File: src/rtl/fu_wb_arbiter.sv
// Writeback arbiter: ALU and load/store results each land in a private skid
// FIFO; a round-robin arbiter drains both into one registered ROB completion
// port that honours ROB backpressure.
module fu_wb_arbiter #(
  parameter int GPR_SIZE     = 64,
  parameter int ROB_IDX_SIZE = 4,
  parameter int FIFO_DEPTH   = 2
) (
  input  logic                    in_clk,
  input  logic                    in_rst,
  input  logic                    in_alu_done,
  input  logic [ROB_IDX_SIZE-1:0] in_alu_dst_rob_index,
  input  logic [GPR_SIZE-1:0]     in_alu_value,
  input  logic                    in_alu_set_nzcv,
  input  logic [3:0]              in_alu_nzcv,
  output logic                    out_alu_ready,
  input  logic                    in_ls_done,
  input  logic [ROB_IDX_SIZE-1:0] in_ls_dst_rob_index,
  input  logic [GPR_SIZE-1:0]     in_ls_value,
  output logic                    out_ls_ready,
  input  logic                    in_rob_ready,
  output logic                    out_rob_done,
  output logic [ROB_IDX_SIZE-1:0] out_rob_dst_rob_index,
  output logic [GPR_SIZE-1:0]     out_rob_value,
  output logic                    out_rob_set_nzcv,
  output logic [3:0]              out_rob_nzcv,
  output logic                    out_rob_src_ls
);

  localparam int PTR_W = $clog2(FIFO_DEPTH);
  localparam int CNT_W = $clog2(FIFO_DEPTH + 1);

  typedef enum logic {SRC_ALU = 1'b0, SRC_LS = 1'b1} src_e;

  typedef struct packed {
    logic [ROB_IDX_SIZE-1:0] idx;
    logic [GPR_SIZE-1:0]     value;
    logic                    set_nzcv;
    logic [3:0]              nzcv;
  } alu_entry_t;

  typedef struct packed {
    logic [ROB_IDX_SIZE-1:0] idx;
    logic [GPR_SIZE-1:0]     value;
  } ls_entry_t;

  alu_entry_t alu_mem [FIFO_DEPTH];
  ls_entry_t  ls_mem  [FIFO_DEPTH];

  logic [PTR_W-1:0] alu_head, alu_tail, ls_head, ls_tail;
  logic [CNT_W-1:0] alu_count, ls_count;
  src_e             last_grant;

  logic alu_push, ls_push;
  logic load_en, grant_alu, grant_ls;

  // Ready depends only on the registered count, never on a same-cycle pop.
  always_comb begin
    out_alu_ready = (alu_count < CNT_W'(FIFO_DEPTH));
    out_ls_ready  = (ls_count  < CNT_W'(FIFO_DEPTH));
    alu_push      = in_alu_done && out_alu_ready;
    ls_push       = in_ls_done  && out_ls_ready;
  end

  // Round-robin pick: on a tie the source that did not win last time goes.
  always_comb begin
    load_en   = !out_rob_done || in_rob_ready;
    grant_alu = load_en && (alu_count != '0) &&
                ((ls_count == '0) || (last_grant == SRC_LS));
    grant_ls  = load_en && (ls_count != '0) &&
                ((alu_count == '0) || (last_grant == SRC_ALU));
  end

  // FIFO storage; contents need no reset because the counts gate every read.
  always_ff @(posedge in_clk) begin
    if (alu_push)
      alu_mem[alu_tail] <= '{idx: in_alu_dst_rob_index, value: in_alu_value,
                             set_nzcv: in_alu_set_nzcv, nzcv: in_alu_nzcv};
    if (ls_push)
      ls_mem[ls_tail] <= '{idx: in_ls_dst_rob_index, value: in_ls_value};
  end

  // FIFO pointers and occupancy; push and pop in one cycle leave count unchanged.
  always_ff @(posedge in_clk) begin
    if (in_rst) begin
      alu_head  <= '0;
      alu_tail  <= '0;
      alu_count <= '0;
      ls_head   <= '0;
      ls_tail   <= '0;
      ls_count  <= '0;
    end else begin
      if (alu_push)  alu_tail <= alu_tail + 1'b1;
      if (grant_alu) alu_head <= alu_head + 1'b1;
      case ({alu_push, grant_alu})
        2'b10:   alu_count <= alu_count + 1'b1;
        2'b01:   alu_count <= alu_count - 1'b1;
        default: alu_count <= alu_count;
      endcase
      if (ls_push)  ls_tail <= ls_tail + 1'b1;
      if (grant_ls) ls_head <= ls_head + 1'b1;
      case ({ls_push, grant_ls})
        2'b10:   ls_count <= ls_count + 1'b1;
        2'b01:   ls_count <= ls_count - 1'b1;
        default: ls_count <= ls_count;
      endcase
    end
  end

  // Output register: loads the granted head, or drops done when nothing is pending.
  always_ff @(posedge in_clk) begin
    if (in_rst) begin
      out_rob_done          <= 1'b0;
      out_rob_dst_rob_index <= '0;
      out_rob_value         <= '0;
      out_rob_set_nzcv      <= 1'b0;
      out_rob_nzcv          <= '0;
      out_rob_src_ls        <= 1'b0;
      last_grant            <= SRC_LS;
    end else if (load_en) begin
      if (grant_alu) begin
        out_rob_done          <= 1'b1;
        out_rob_dst_rob_index <= alu_mem[alu_head].idx;
        out_rob_value         <= alu_mem[alu_head].value;
        out_rob_set_nzcv      <= alu_mem[alu_head].set_nzcv;
        out_rob_nzcv          <= alu_mem[alu_head].nzcv;
        out_rob_src_ls        <= 1'b0;
        last_grant            <= SRC_ALU;
      end else if (grant_ls) begin
        out_rob_done          <= 1'b1;
        out_rob_dst_rob_index <= ls_mem[ls_head].idx;
        out_rob_value         <= ls_mem[ls_head].value;
        out_rob_set_nzcv      <= 1'b0;
        out_rob_nzcv          <= '0;
        out_rob_src_ls        <= 1'b1;
        last_grant            <= SRC_LS;
      end else begin
        out_rob_done <= 1'b0;
      end
    end
  end

endmodule

File: config.mk
export PLATFORM = ihp-sg13g2
export DESIGN_NAME = fu_wb_arbiter
export DESIGN_NICKNAME = d
export VERILOG_FILES = /design/src/rtl/fu_wb_arbiter.sv
export SDC_FILE = /design/constraint.sdc
export NUM_CORES = 1
export LEC_CHECK = 0
export BUFFER_PORTS_ARGS = -buffer_cell sg13g2_buf_2
export CELL_PAD_IN_SITES_DETAIL_PLACEMENT = 0
export CELL_PAD_IN_SITES_GLOBAL_PLACEMENT = 1
export CORE_UTILIZATION = 48
export DETAILED_ROUTE_END_ITERATION = 16
export PLACE_DENSITY_LB_ADDON = 0.15
export SETUP_SLACK_MARGIN = 0.05
export SLEW_MARGIN = 20
export SYNTH_ARGS = -nofsm -noshare
export SYNTH_HDL_FRONTEND = slang
export SYNTH_SLANG_ARGS = --single-unit
export TNS_END_PERCENT = 30
File: constraint.sdc
create_clock -name in_clk -period 1.35 [get_ports in_clk]
set_clock_uncertainty 0.1 [all_clocks]
set_input_delay 0.27 -clock in_clk [delete_from_list [all_inputs] [get_ports in_clk]]
set_output_delay 0.27 -clock in_clk [all_outputs]
set_load 0.01 [all_outputs]
==> results of run 1 <==
==> per-layer routing <==
layer   part of all wire  vias up  wire [um]
Metal3              0.45       64      24680
Metal2              0.54     4569      29320
Metal4            0.0082        0        449
Metal5                 0        -          0
Metal1                 -     5814          -
==> flip-flops by register name (all words and copies together) (netlist names), 2 cells and up, named ones only <==
signal / cells
alu_mem: 146
alu_count: 2
ls_mem: 136
out_rob_dst_rob_index: 4
out_rob_nzcv: 4
ls_count: 2
out_rob_value: 64
==> synthesized netlist by cell type, types with 2 or more instances <==
| cell | number | area [um^2] |
|---|---|---|
| xnor2_1 | 3 | 43.55 |
| a22oi_1 | 33 | 358.0 |
| buf_2 | 36 | 326.6 |
| mux2_1 | 296 | 5371 |
| nor2_1 | 15 | 108.9 |
| inv_1 | 4 | 21.77 |
| and2_1 | 2 | 18.14 |
| a221oi_1 | 42 | 609.6 |
| a21oi_1 | 54 | 489.9 |
| nand2_1 | 30 | 217.7 |
| buf_8 | 19 | 448.2 |
| dfrbpq_1 | 368 | 18030 |
| nand2_2 | 2 | 21.77 |
| buf_4 | 10 | 145.2 |
| nand2b_1 | 102 | 925.3 |
| nand3_1 | 2 | 18.14 |
| a21o_1 | 2 | 25.40 |
| o21ai_1 | 152 | 1379 |
| buf_1 | 35 | 254.0 |
| nor2b_1 | 30 | 272.2 |
==> power breakdown <==
| group | switching, uW | internal, uW |
|---|---|---|
| logic | 2030 | 2760 |
| clock network | 3060 | 5630 |
| registers | 903 | 18100 |
==> area by class of cell <==
type,instances,area share
tie cells,368,0.07194
multi-input cells,772,0.2681
repair buffers,393,0.1090
inverters,5,0.0007819
clock buffers,57,0.06436
flip-flops and latches,368,0.4858
==> per-stage QoR <==
stage | instance area, um^2 | TNS, ps | worst slack (ps) | hold WS (ps)
6_report | 37130 | 0 | 99.66 | 48.19
5_1_grt | 37130 | 0 | 37.37 | 2.900
4_1_cts | 37060 | 0 | 39.54 | 8.642
3_5_place_dp | 34660 | -79.14 | -13.93 | 207.8
3_3_place_gp | 34660 | 0 | 4.239 | 206.6
2_1_floorplan | 31850 | 0 | 198.3 | 196.8
==> path summary, 6_finish.rpt <==
kind,startpoint,endpoint,depth (start not counted),slack (ps)
worst max-delay path,ls_count[0]$_SDFFE_PP0P_,out_rob_value[24]$_SDFFE_PP0P_,5,100
worst min-delay path,in_ls_dst_rob_index[2],ls_mem[1][66]$_DFFE_PP_,2,50
worst max register to register,ls_count[0]$_SDFFE_PP0P_,out_rob_value[24]$_SDFFE_PP0P_,5,100
worst min register to register,alu_mem[1][39]$_DFFE_PP_,alu_mem[1][39]$_DFFE_PP_,1,210
==> logic make-up (layout without fill, tap and decap cells) <==
kind of cell | after synthesis | in the layout | share of synthesized area
flops | 368 | 368 | 0.6176
mux | 296 | 296 | 0.1840
compound gates | 284 | 284 | 0.09854
other cells | 1 | 368 | 0.0002486
buf+inv | 105 | 455 | 0.04121
xor+xnor | 4 | 4 | 0.001989
simple gates | 188 | 188 | 0.05638
==> timing repair <==
action	CTS	global route
setup buffers	0	6
pin swaps	0	5
setup endpoints to repair	6	82
endpoints found under the hold margin	0	0
gates resized for setup	2	9
==> results.toml, run 1 <==
[global_route]
grt_use_total = 0.08834
use_metal4 = 0.0007011
metal2_usage = 0.2132
grt_max_degree = 9
busiest_layer = "Metal2"
grt_pass1_wl_mm = 82.26
antenna_found_initial = 0
first_global_vias = 11600
overflow = 0
grtUsagemetal3 = 0.1460

[die]
num_tap_cells = 0
core_mm2 = 0.05957
die_x_um = 281.6
die-area_mm2 = 0.07930
io_pins = 223
floorplan.rows = 64
start_util = 0.4900
die_h_um = 281.6

[clock_tree]
cts_root_buffer = "buf_8"
clk_pin_slew_ps = 20
clkLatencyLatePin_ps = 320
numCtsBuffers = 55
cts_buffer_depth = 3
ctsHoldBuffers = 0
h-tree-depth = 3
clock_sink_count = 368
cts_tree = "done"

[power_and_ir_drop]
total_power_uw = 32460
powerDensity_mw_per_mm2 = 874.2
ir_drop_mv = 11.99
p_leak_uw = 1.677

[sta]
finalSetupViolCount = 0
period_needed_ps = 1250
slew_headroom = 0.9106
final.period_utilization = 0.9262
worst_slew_pin_slew_ps = 224.1
finalHoldViolCount = 0
fanout_violations = 0
rsz0062_at_grt = "yes"
slew_viol_final = 0
max_freq_mhz = 799.8

[critical_path]
crit_path_end_kind = "flop"
cp.required_ps = 1430
cpMostUsedCell = "a221oi_1"
crit_type = "flop to flop"
critical_path.top_delay_family = "buffers and inverters"
worstPathCellList = "or2_1 -> a221oi_1 -> buf_4 -> buf_1 -> a221oi_1"
crit_buf_inv = 2
arrival_ps = 1330
crit_path_max_fanout = 8
cp-start-kind = "flop"
cpPeakStageDelay_ps = 220
slowest_stage = "a221oi_1"

[final_layout]
final_common_cell = "tiehi"
syn_to_final_growth_pct = 27.19
final_core_util = 0.6232
drive_gt1_frac = 0.1951
ff_latch_area_mm2 = 0.01804
final_cells = 1963
antenna_cells_inserted = 0
final_cell_mix = "tiehi, dfrbpq_1, mux2_1"
multi_input_area_mm2 = 0.009952
fillers = 2913
nets = 2109

[placement]
port_buffers = 222
dp.cells = 1900
gp_congestion = 0.5201
dp_hpwl_mm = 42.82

[routing]
viasPerCell = 5.322
drt_iter0_drc = 400
drc = 0
routedWlPerCell_um = 27.74
num_vias = 10450
totalWireLength_mm = 54.45
first_pass_iters = 4
ant_nets = 0

[yosys]
synthesis.area_mm2 = 0.02919
synthFlopType = "dfrbpq_1"
syn_inst = 1246
yosysWarnings = 1
syn_area_per_cell_um2 = 23.43
ys_ff_latch = 368
yosysSeqAreaShare = 0.6176
ys_types = 29

[flow_run]
drv_cap = 0

[min_path]
holdCritPathClass = "primary input to flop"

[run_status]
outcome = "finished, final reports clean"
(Power assumes the default switching activity.)
==> run 2, diff against run 1 <==
ABC_AREA = 1   (was not set)
CORE_UTILIZATION = 46   (was 48)
==> results.toml, run 2 <==
[flow_run]
drv_cap = 0

[routing]
ant_nets = 0
drt_iter0_drc = 613
totalWireLength_mm = 60.14
first_pass_iters = 4
drc = 0
top_layer_used = "Metal5"
wl_metal4_um = 824
routedWlPerCell_um = 22.51
metal2_length_mm = 32.57
wl_metal3_mm = 26.74
viasPerCell = 5.074
num_vias = 13560

[sta]
period_needed_ps = 1248
slew_viol_final = 0
rsz0062_at_grt = "yes"
setup_ws_ps = 102.1
tns_ps = 0
finalSetupViolCount = 0
worst_slew_pin_slew_ps = 232.0
timing.hold.ws_ps = 32.05
slew_headroom = 0.9075
max_freq_mhz = 801.4
finalHoldViolCount = 0
final.period_utilization = 0.9244
fanout_violations = 0

[power_and_ir_drop]
p_seq_frac = 0.517
power.net_switching_uw = 11620
p_comb_frac = 0.288
p_leak_uw = 1.904
powerDensity_mw_per_mm2 = 1120
p_clk_frac = 0.195
ir_drop_mv = 17.28
internal-power_uw = 33220
switching_share = 0.2591

[critical_path]
timing.rr.end = "out_rob_value[60]$_SDFFE_PP0P_"
cp.required_ps = 1450
cp-start-kind = "primary input"
crit_start = "in_rst"
crit_type = "primary input to flop"
crit_path_max_fanout = 8
rr_worst_depth = 10
crit-reg2reg-launch = "out_rob_done$_SDFFE_PP0P_"
r2r_slack_ps = 130
arrival_ps = 1350
crit_path_end_kind = "flop"

[final_layout]
stdcell_area_mm2 = 0.04004
largest-register = "alu_mem"
largest_reg_flops = 146
drive_gt1_frac = 0.1572
reg_top3 = "alu_mem x146, ls_mem x136, out_rob_value x64"
final_cells = 2672
final_common_cell = "tiehi"
antenna_cells_inserted = 0
syn_to_final_growth_pct = 29.63
final_cell_mix = "tiehi, dfrbpq_1, a21oi_1"
nets = 2818

[run_status]
outcome = "finished, final reports clean"

[yosys]
yosysMostFrequentCell = "dfrbpq_1"
syn_inst = 1848
synth_top_area_share = 0.5837
yosysSeqAreaShare = 0.5837
yosysWarnings = 1
syn_area_per_cell_um2 = 16.71
ys_types = 20
synthesis.area_mm2 = 0.03088
synth_top_cell_by_area = "dfrbpq_1"
synthFlopType = "dfrbpq_1"
synthTopCellsByCount = "dfrbpq_1, a21oi_1, nand2_1, nor2_1, o21ai_1"
synth.area.top_cells = "dfrbpq_1, a21oi_1, nand2_1"
ys_ff_latch = 368

[min_path]
min_to = "ls_mem[1][1]$_DFFE_PP_"
hp-start = "in_ls_value[1]"
holdPathStages = 3
holdCritPathClass = "primary input to flop"

[global_route]
grt_use_total = 0.09095
overflow = 0
first_global_vias = 14450
grt_max_degree = 9
antenna_found_initial = 0
grt_pass1_wl_mm = 93.46

[clock_tree]
cts_buffer_depth = 3
clk_pin_slew_ps = 30
cts_root_buffer = "buf_8"
cts_tree = "done"
clock_sink_count = 368
clkLatencyLatePin_ps = 330
numCtsBuffers = 55
h-tree-depth = 3

[placement]
pre_cts_ws_ps = -339.5
port_buffers = 222
gp_congestion = 0.5107
placed_cell_area_mm2 = 0.03652
dp_hpwl_mm = 47.21
dp.cells = 2553

[die]
core_mm2 = 0.06650
num_tap_cells = 0
die-area_mm2 = 0.08650
die_h_um = 294.1
floorplan.rows = 68
io_pins = 223
die_x_um = 294.1
start_util = 0.4644
[run 2: changes by cell type after synthesis, moves of 42 or more]
| cell | previous run | this run |
|---|---|---|
| mux2_1 | 296 | 33 |
| a21oi_1 | 54 | 364 |
| nand2b_1 | 102 | 5 |
| a221oi_1 | 42 | 0 |
| inv_1 | 4 | 153 |
| nor2_1 | 15 | 216 |
| o21ai_1 | 152 | 214 |
| nor2b_1 | 30 | 73 |
| nand2_1 | 30 | 274 |
[run 2: repair_timing]
action,CTS,global route
cloned,0,0
endpoints found under the setup margin,32,128
pin swaps,0,7
hold buffers,45,13
gates resized for setup,7,24
setup buffers,0,4
hold endpoints to repair,67,17
[run 2: critical path, stage by stage]
cell and delay (ps):
dlygate4sd3_1 360, buf_2 110, inv_1 80, buf_2 170
buf_1 200, o21ai_1 80, a21oi_1 80
[run 2: cell type report]
class                           instances  area, um^2
Multi-Input combinational cell       1192       10260
Tie cell                              368        2671
Fill cell                            3550       26460
Timing Repair Buffer                  530        5808
Clock buffer                           57        2390
Inverter                              157       872.7
Sequential cell                       368       18030
[run 2: logic make-up (layout without fill, tap and decap cells)]
group	after synthesis	after routing	synth area share
flip-flops	368	368	0.5837
AO/OA/AOI/OAI	578	578	0.1698
multiplexers	33	33	0.01939
AND/OR/NAND/NOR	581	581	0.1422
other	1	368	0.0002350
buffers and inverters	287	744	0.08466
[run 2: power by group through the flow]
stage	clock (uW)	combinational, uW	sequential (uW)
6_report	8750	12900	23200
5_1_grt	9280	14600	23600
4_1_cts	8880	12800	23200
3_5_place_dp	0	12500	23300
3_3_place_gp	0	12200	23200
2_1_floorplan	0	8690	22900
[run 2: routing by layer]
metal	global-route usage	vias up
Metal1	-	7580
Metal2	0.2171	5878
Metal3	0.1509	98
Metal4	0.001925	2
Metal5	0	-
[run 2: worst max-delay path by stage]
| stage | end | slack, ps | cells after the start |
|---|---|---|---|
| after global placement | out_rob_value[8]$_SDFFE_PP0P_ | 9 | 9 |
| after floorplan | out_rob_dst_rob_index[0]$_SDFFE_PP0P_ | 240 | 8 |
| after CTS | ls_mem[1][58]$_DFFE_PP_ | 60 | 8 |
| after global routing | out_rob_value[56]$_SDFFE_PP0P_ | 20 | 10 |
| final | out_rob_value[33]$_SDFFE_PP0P_ | 100 | 7 |
| after detailed placement | out_rob_value[10]$_SDFFE_PP0P_ | -340 | 10 |
[run 2: stage by stage]
step | utilization | total power (uW)
after CTS | 0.5966 | 44860
after floorplan | - | 31630
after global placement | 0.5487 | 35460
final | 0.6020 | 44840
after detailed placement | 0.5491 | 35840
after global routing | 0.6020 | 47480
==> run 3, diff against run 2 <==
--- a/config.mk
+++ b/config.mk
@@ -8,11 +8,8 @@
 export ABC_AREA = 1
 export BUFFER_PORTS_ARGS = -buffer_cell sg13g2_buf_2
-export CELL_PAD_IN_SITES_DETAIL_PLACEMENT = 0
-export CELL_PAD_IN_SITES_GLOBAL_PLACEMENT = 1
-export CORE_UTILIZATION = 46
+export CORE_UTILIZATION = 50
 export DETAILED_ROUTE_END_ITERATION = 16
 export PLACE_DENSITY_LB_ADDON = 0.15
 export SETUP_SLACK_MARGIN = 0.05
-export SLEW_MARGIN = 20
 export SYNTH_ARGS = -nofsm -noshare
 export SYNTH_HDL_FRONTEND = slang
==> constraint.sdc (replaced) <==
create_clock -name in_clk -period 1.35 [get_ports in_clk]
set_clock_uncertainty 0.1 [all_clocks]
set_input_delay 0.0675 -clock in_clk [delete_from_list [all_inputs] [get_ports in_clk]]
set_output_delay 0.0675 -clock in_clk [all_outputs]
set_load 0.01 [all_outputs]
==> results.toml, run 3 (same netlist as run 2, synthesis figures left out) <==
[placement]
dp.cells = 2556
pre_cts_ws_ps = -35.24
port_buffers = 222
gp_congestion = 0.5379
dp_hpwl_mm = 46.83

[critical_path]
worstPathCellList = "inv_2 -> nor2_2 -> buf_1 -> buf_1 -> buf_1 -> buf_1 -> buf_1 -> buf_1 -> buf_1 -> buf_1 -> buf_1 -> o21ai_1 -> inv_1"
cp.required_ps = 1460
crit-reg2reg-launch = "out_rob_done$_SDFFE_PP0P_"
crit_type = "flop to flop"
cpPeakStageDelay_ps = 190
slowest_stage = "dfrbpq_1"
crit_path_max_fanout = 3
crit_buf_inv = 11
crit_path_end_kind = "flop"
critical_path.top_delay_family = "buffers and inverters"
arrival_ps = 1380
crit_start = "out_rob_done$_SDFFE_PP0P_"
cpMostUsedCell = "buf_1"
cp-start-kind = "flop"

[run_status]
outcome = "finished, final reports clean"

[final_layout]
nets = 2921
reg_top3 = "alu_mem x146, ls_mem x136, out_rob_value x64"
antenna_cells_inserted = 0
largest_reg_flops = 146
final_cells = 2775
drive_gt1_frac = 0.1521
largest-register = "alu_mem"
final_common_cell = "tiehi"
syn_to_final_growth_pct = 34.23
final_cell_mix = "tiehi, dfrbpq_1, a21oi_1"

[clock_tree]
clkLatencyLatePin_ps = 320
clk_pin_slew_ps = 30
clock_sink_count = 368
numCtsBuffers = 55
cts_tree = "done"
cts_root_buffer = "buf_8"
cts_buffer_depth = 3
h-tree-depth = 3

[global_route]
overflow = 0
first_global_vias = 14770
grt_max_degree = 9
grt_pass1_wl_mm = 96.34
grt_use_total = 0.09936
antenna_found_initial = 0

[die]
core_mm2 = 0.06097
die_x_um = 283.5
die_h_um = 283.5
num_tap_cells = 0
floorplan.rows = 65
die-area_mm2 = 0.08039
io_pins = 223
start_util = 0.5065

[sta]
finalSetupViolCount = 0
max_freq_mhz = 784.0
slew_headroom = 0.8940
final.period_utilization = 0.9449
finalHoldViolCount = 0
slew_viol_final = 0
setup_ws_ps = 74.43
worst_slew_pin_slew_ps = 265.8
tns_ps = 0
fanout_violations = 0
period_needed_ps = 1276

[power_and_ir_drop]
switching_share = 0.2623
p_clk_frac = 0.194
internal-power_uw = 33090
p_seq_frac = 0.518
p_comb_frac = 0.288
p_leak_uw = 1.531
powerDensity_mw_per_mm2 = 1082
power.net_switching_uw = 11770
ir_drop_mv = 20.13

[routing]
totalWireLength_mm = 62.21
ant_nets = 0
routedWlPerCell_um = 22.42
wl_metal3_mm = 26.60
drc = 0
metal2_length_mm = 34.75
num_vias = 14290
first_pass_iters = 4
wl_metal4_um = 853
drt_iter0_drc = 620
viasPerCell = 5.150

[flow_run]
drv_cap = 0

[min_path]
hp-start = "alu_head$_SDFFE_PP0P_"
holdCritPathClass = "flop to flop"
## run 3: cell count changes in the layout (fill, tap and decap cells not counted), sizes merged
cell / before / now
dlygate4sd3: 58 / 145
buf: 529 / 545
## run 3: path summary, 6_finish.rpt
check | cells after the start | slack [ps] | to
worst max-delay path | 13 | 70 | out_rob_done$_SDFFE_PP0P_
worst max register to register | 13 | 70 | out_rob_done$_SDFFE_PP0P_
worst min-delay path | 1 | 180 | flop
worst min register to register | 1 | 180 | flop
## run 3: per-stage QoR
stage,cell area (um^2),power [uW],hold WS (ps),util
floorplan,33550,31630,81.40,-
global route,41460,47270,151.8,0.6799
global placement,36430,35130,144.2,0.5975
detailed placement,36450,35590,152.7,0.5978
CTS,41220,44670,162.0,0.6760
finish,41460,44860,177.5,0.6799
## run 3: power groups by stage
stage / clock network, uW / logic, uW / registers, uW
after floorplan: 0 / 8690 / 22900
after global placement: 0 / 11900 / 23200
after detailed placement: 0 / 12300 / 23300
after CTS: 8820 / 12600 / 23200
after global routing: 9170 / 14500 / 23600
final: 8720 / 12900 / 23200
## run 3: final cells by class
cell class                      count  area, um^2
Fill cell                        2873       19520
Sequential cell                   368       18030
Multi-Input combinational cell   1192       10260
Timing Repair Buffer              633        7239
Tie cell                          368        2671
Clock buffer                       57        2390
Inverter                          157       869.1
## run 3: routing by layer
layer | vias up | GRT usage | share of wire
Metal5 | - | 0 | 0
Metal1 | 7786 | - | -
Metal3 | 179 | 0.1567 | 0.43
Metal4 | 0 | 0.0004273 | 0.014
Metal2 | 6326 | 0.2494 | 0.56
## run 3: repair_timing
action                                 CTS  global route
hold buffers                           145             0
endpoints found under the hold margin  288             0
resized for setup                        4            30
setup endpoints to repair               32           168
pin swaps                                0             6
setup buffers                            0            17
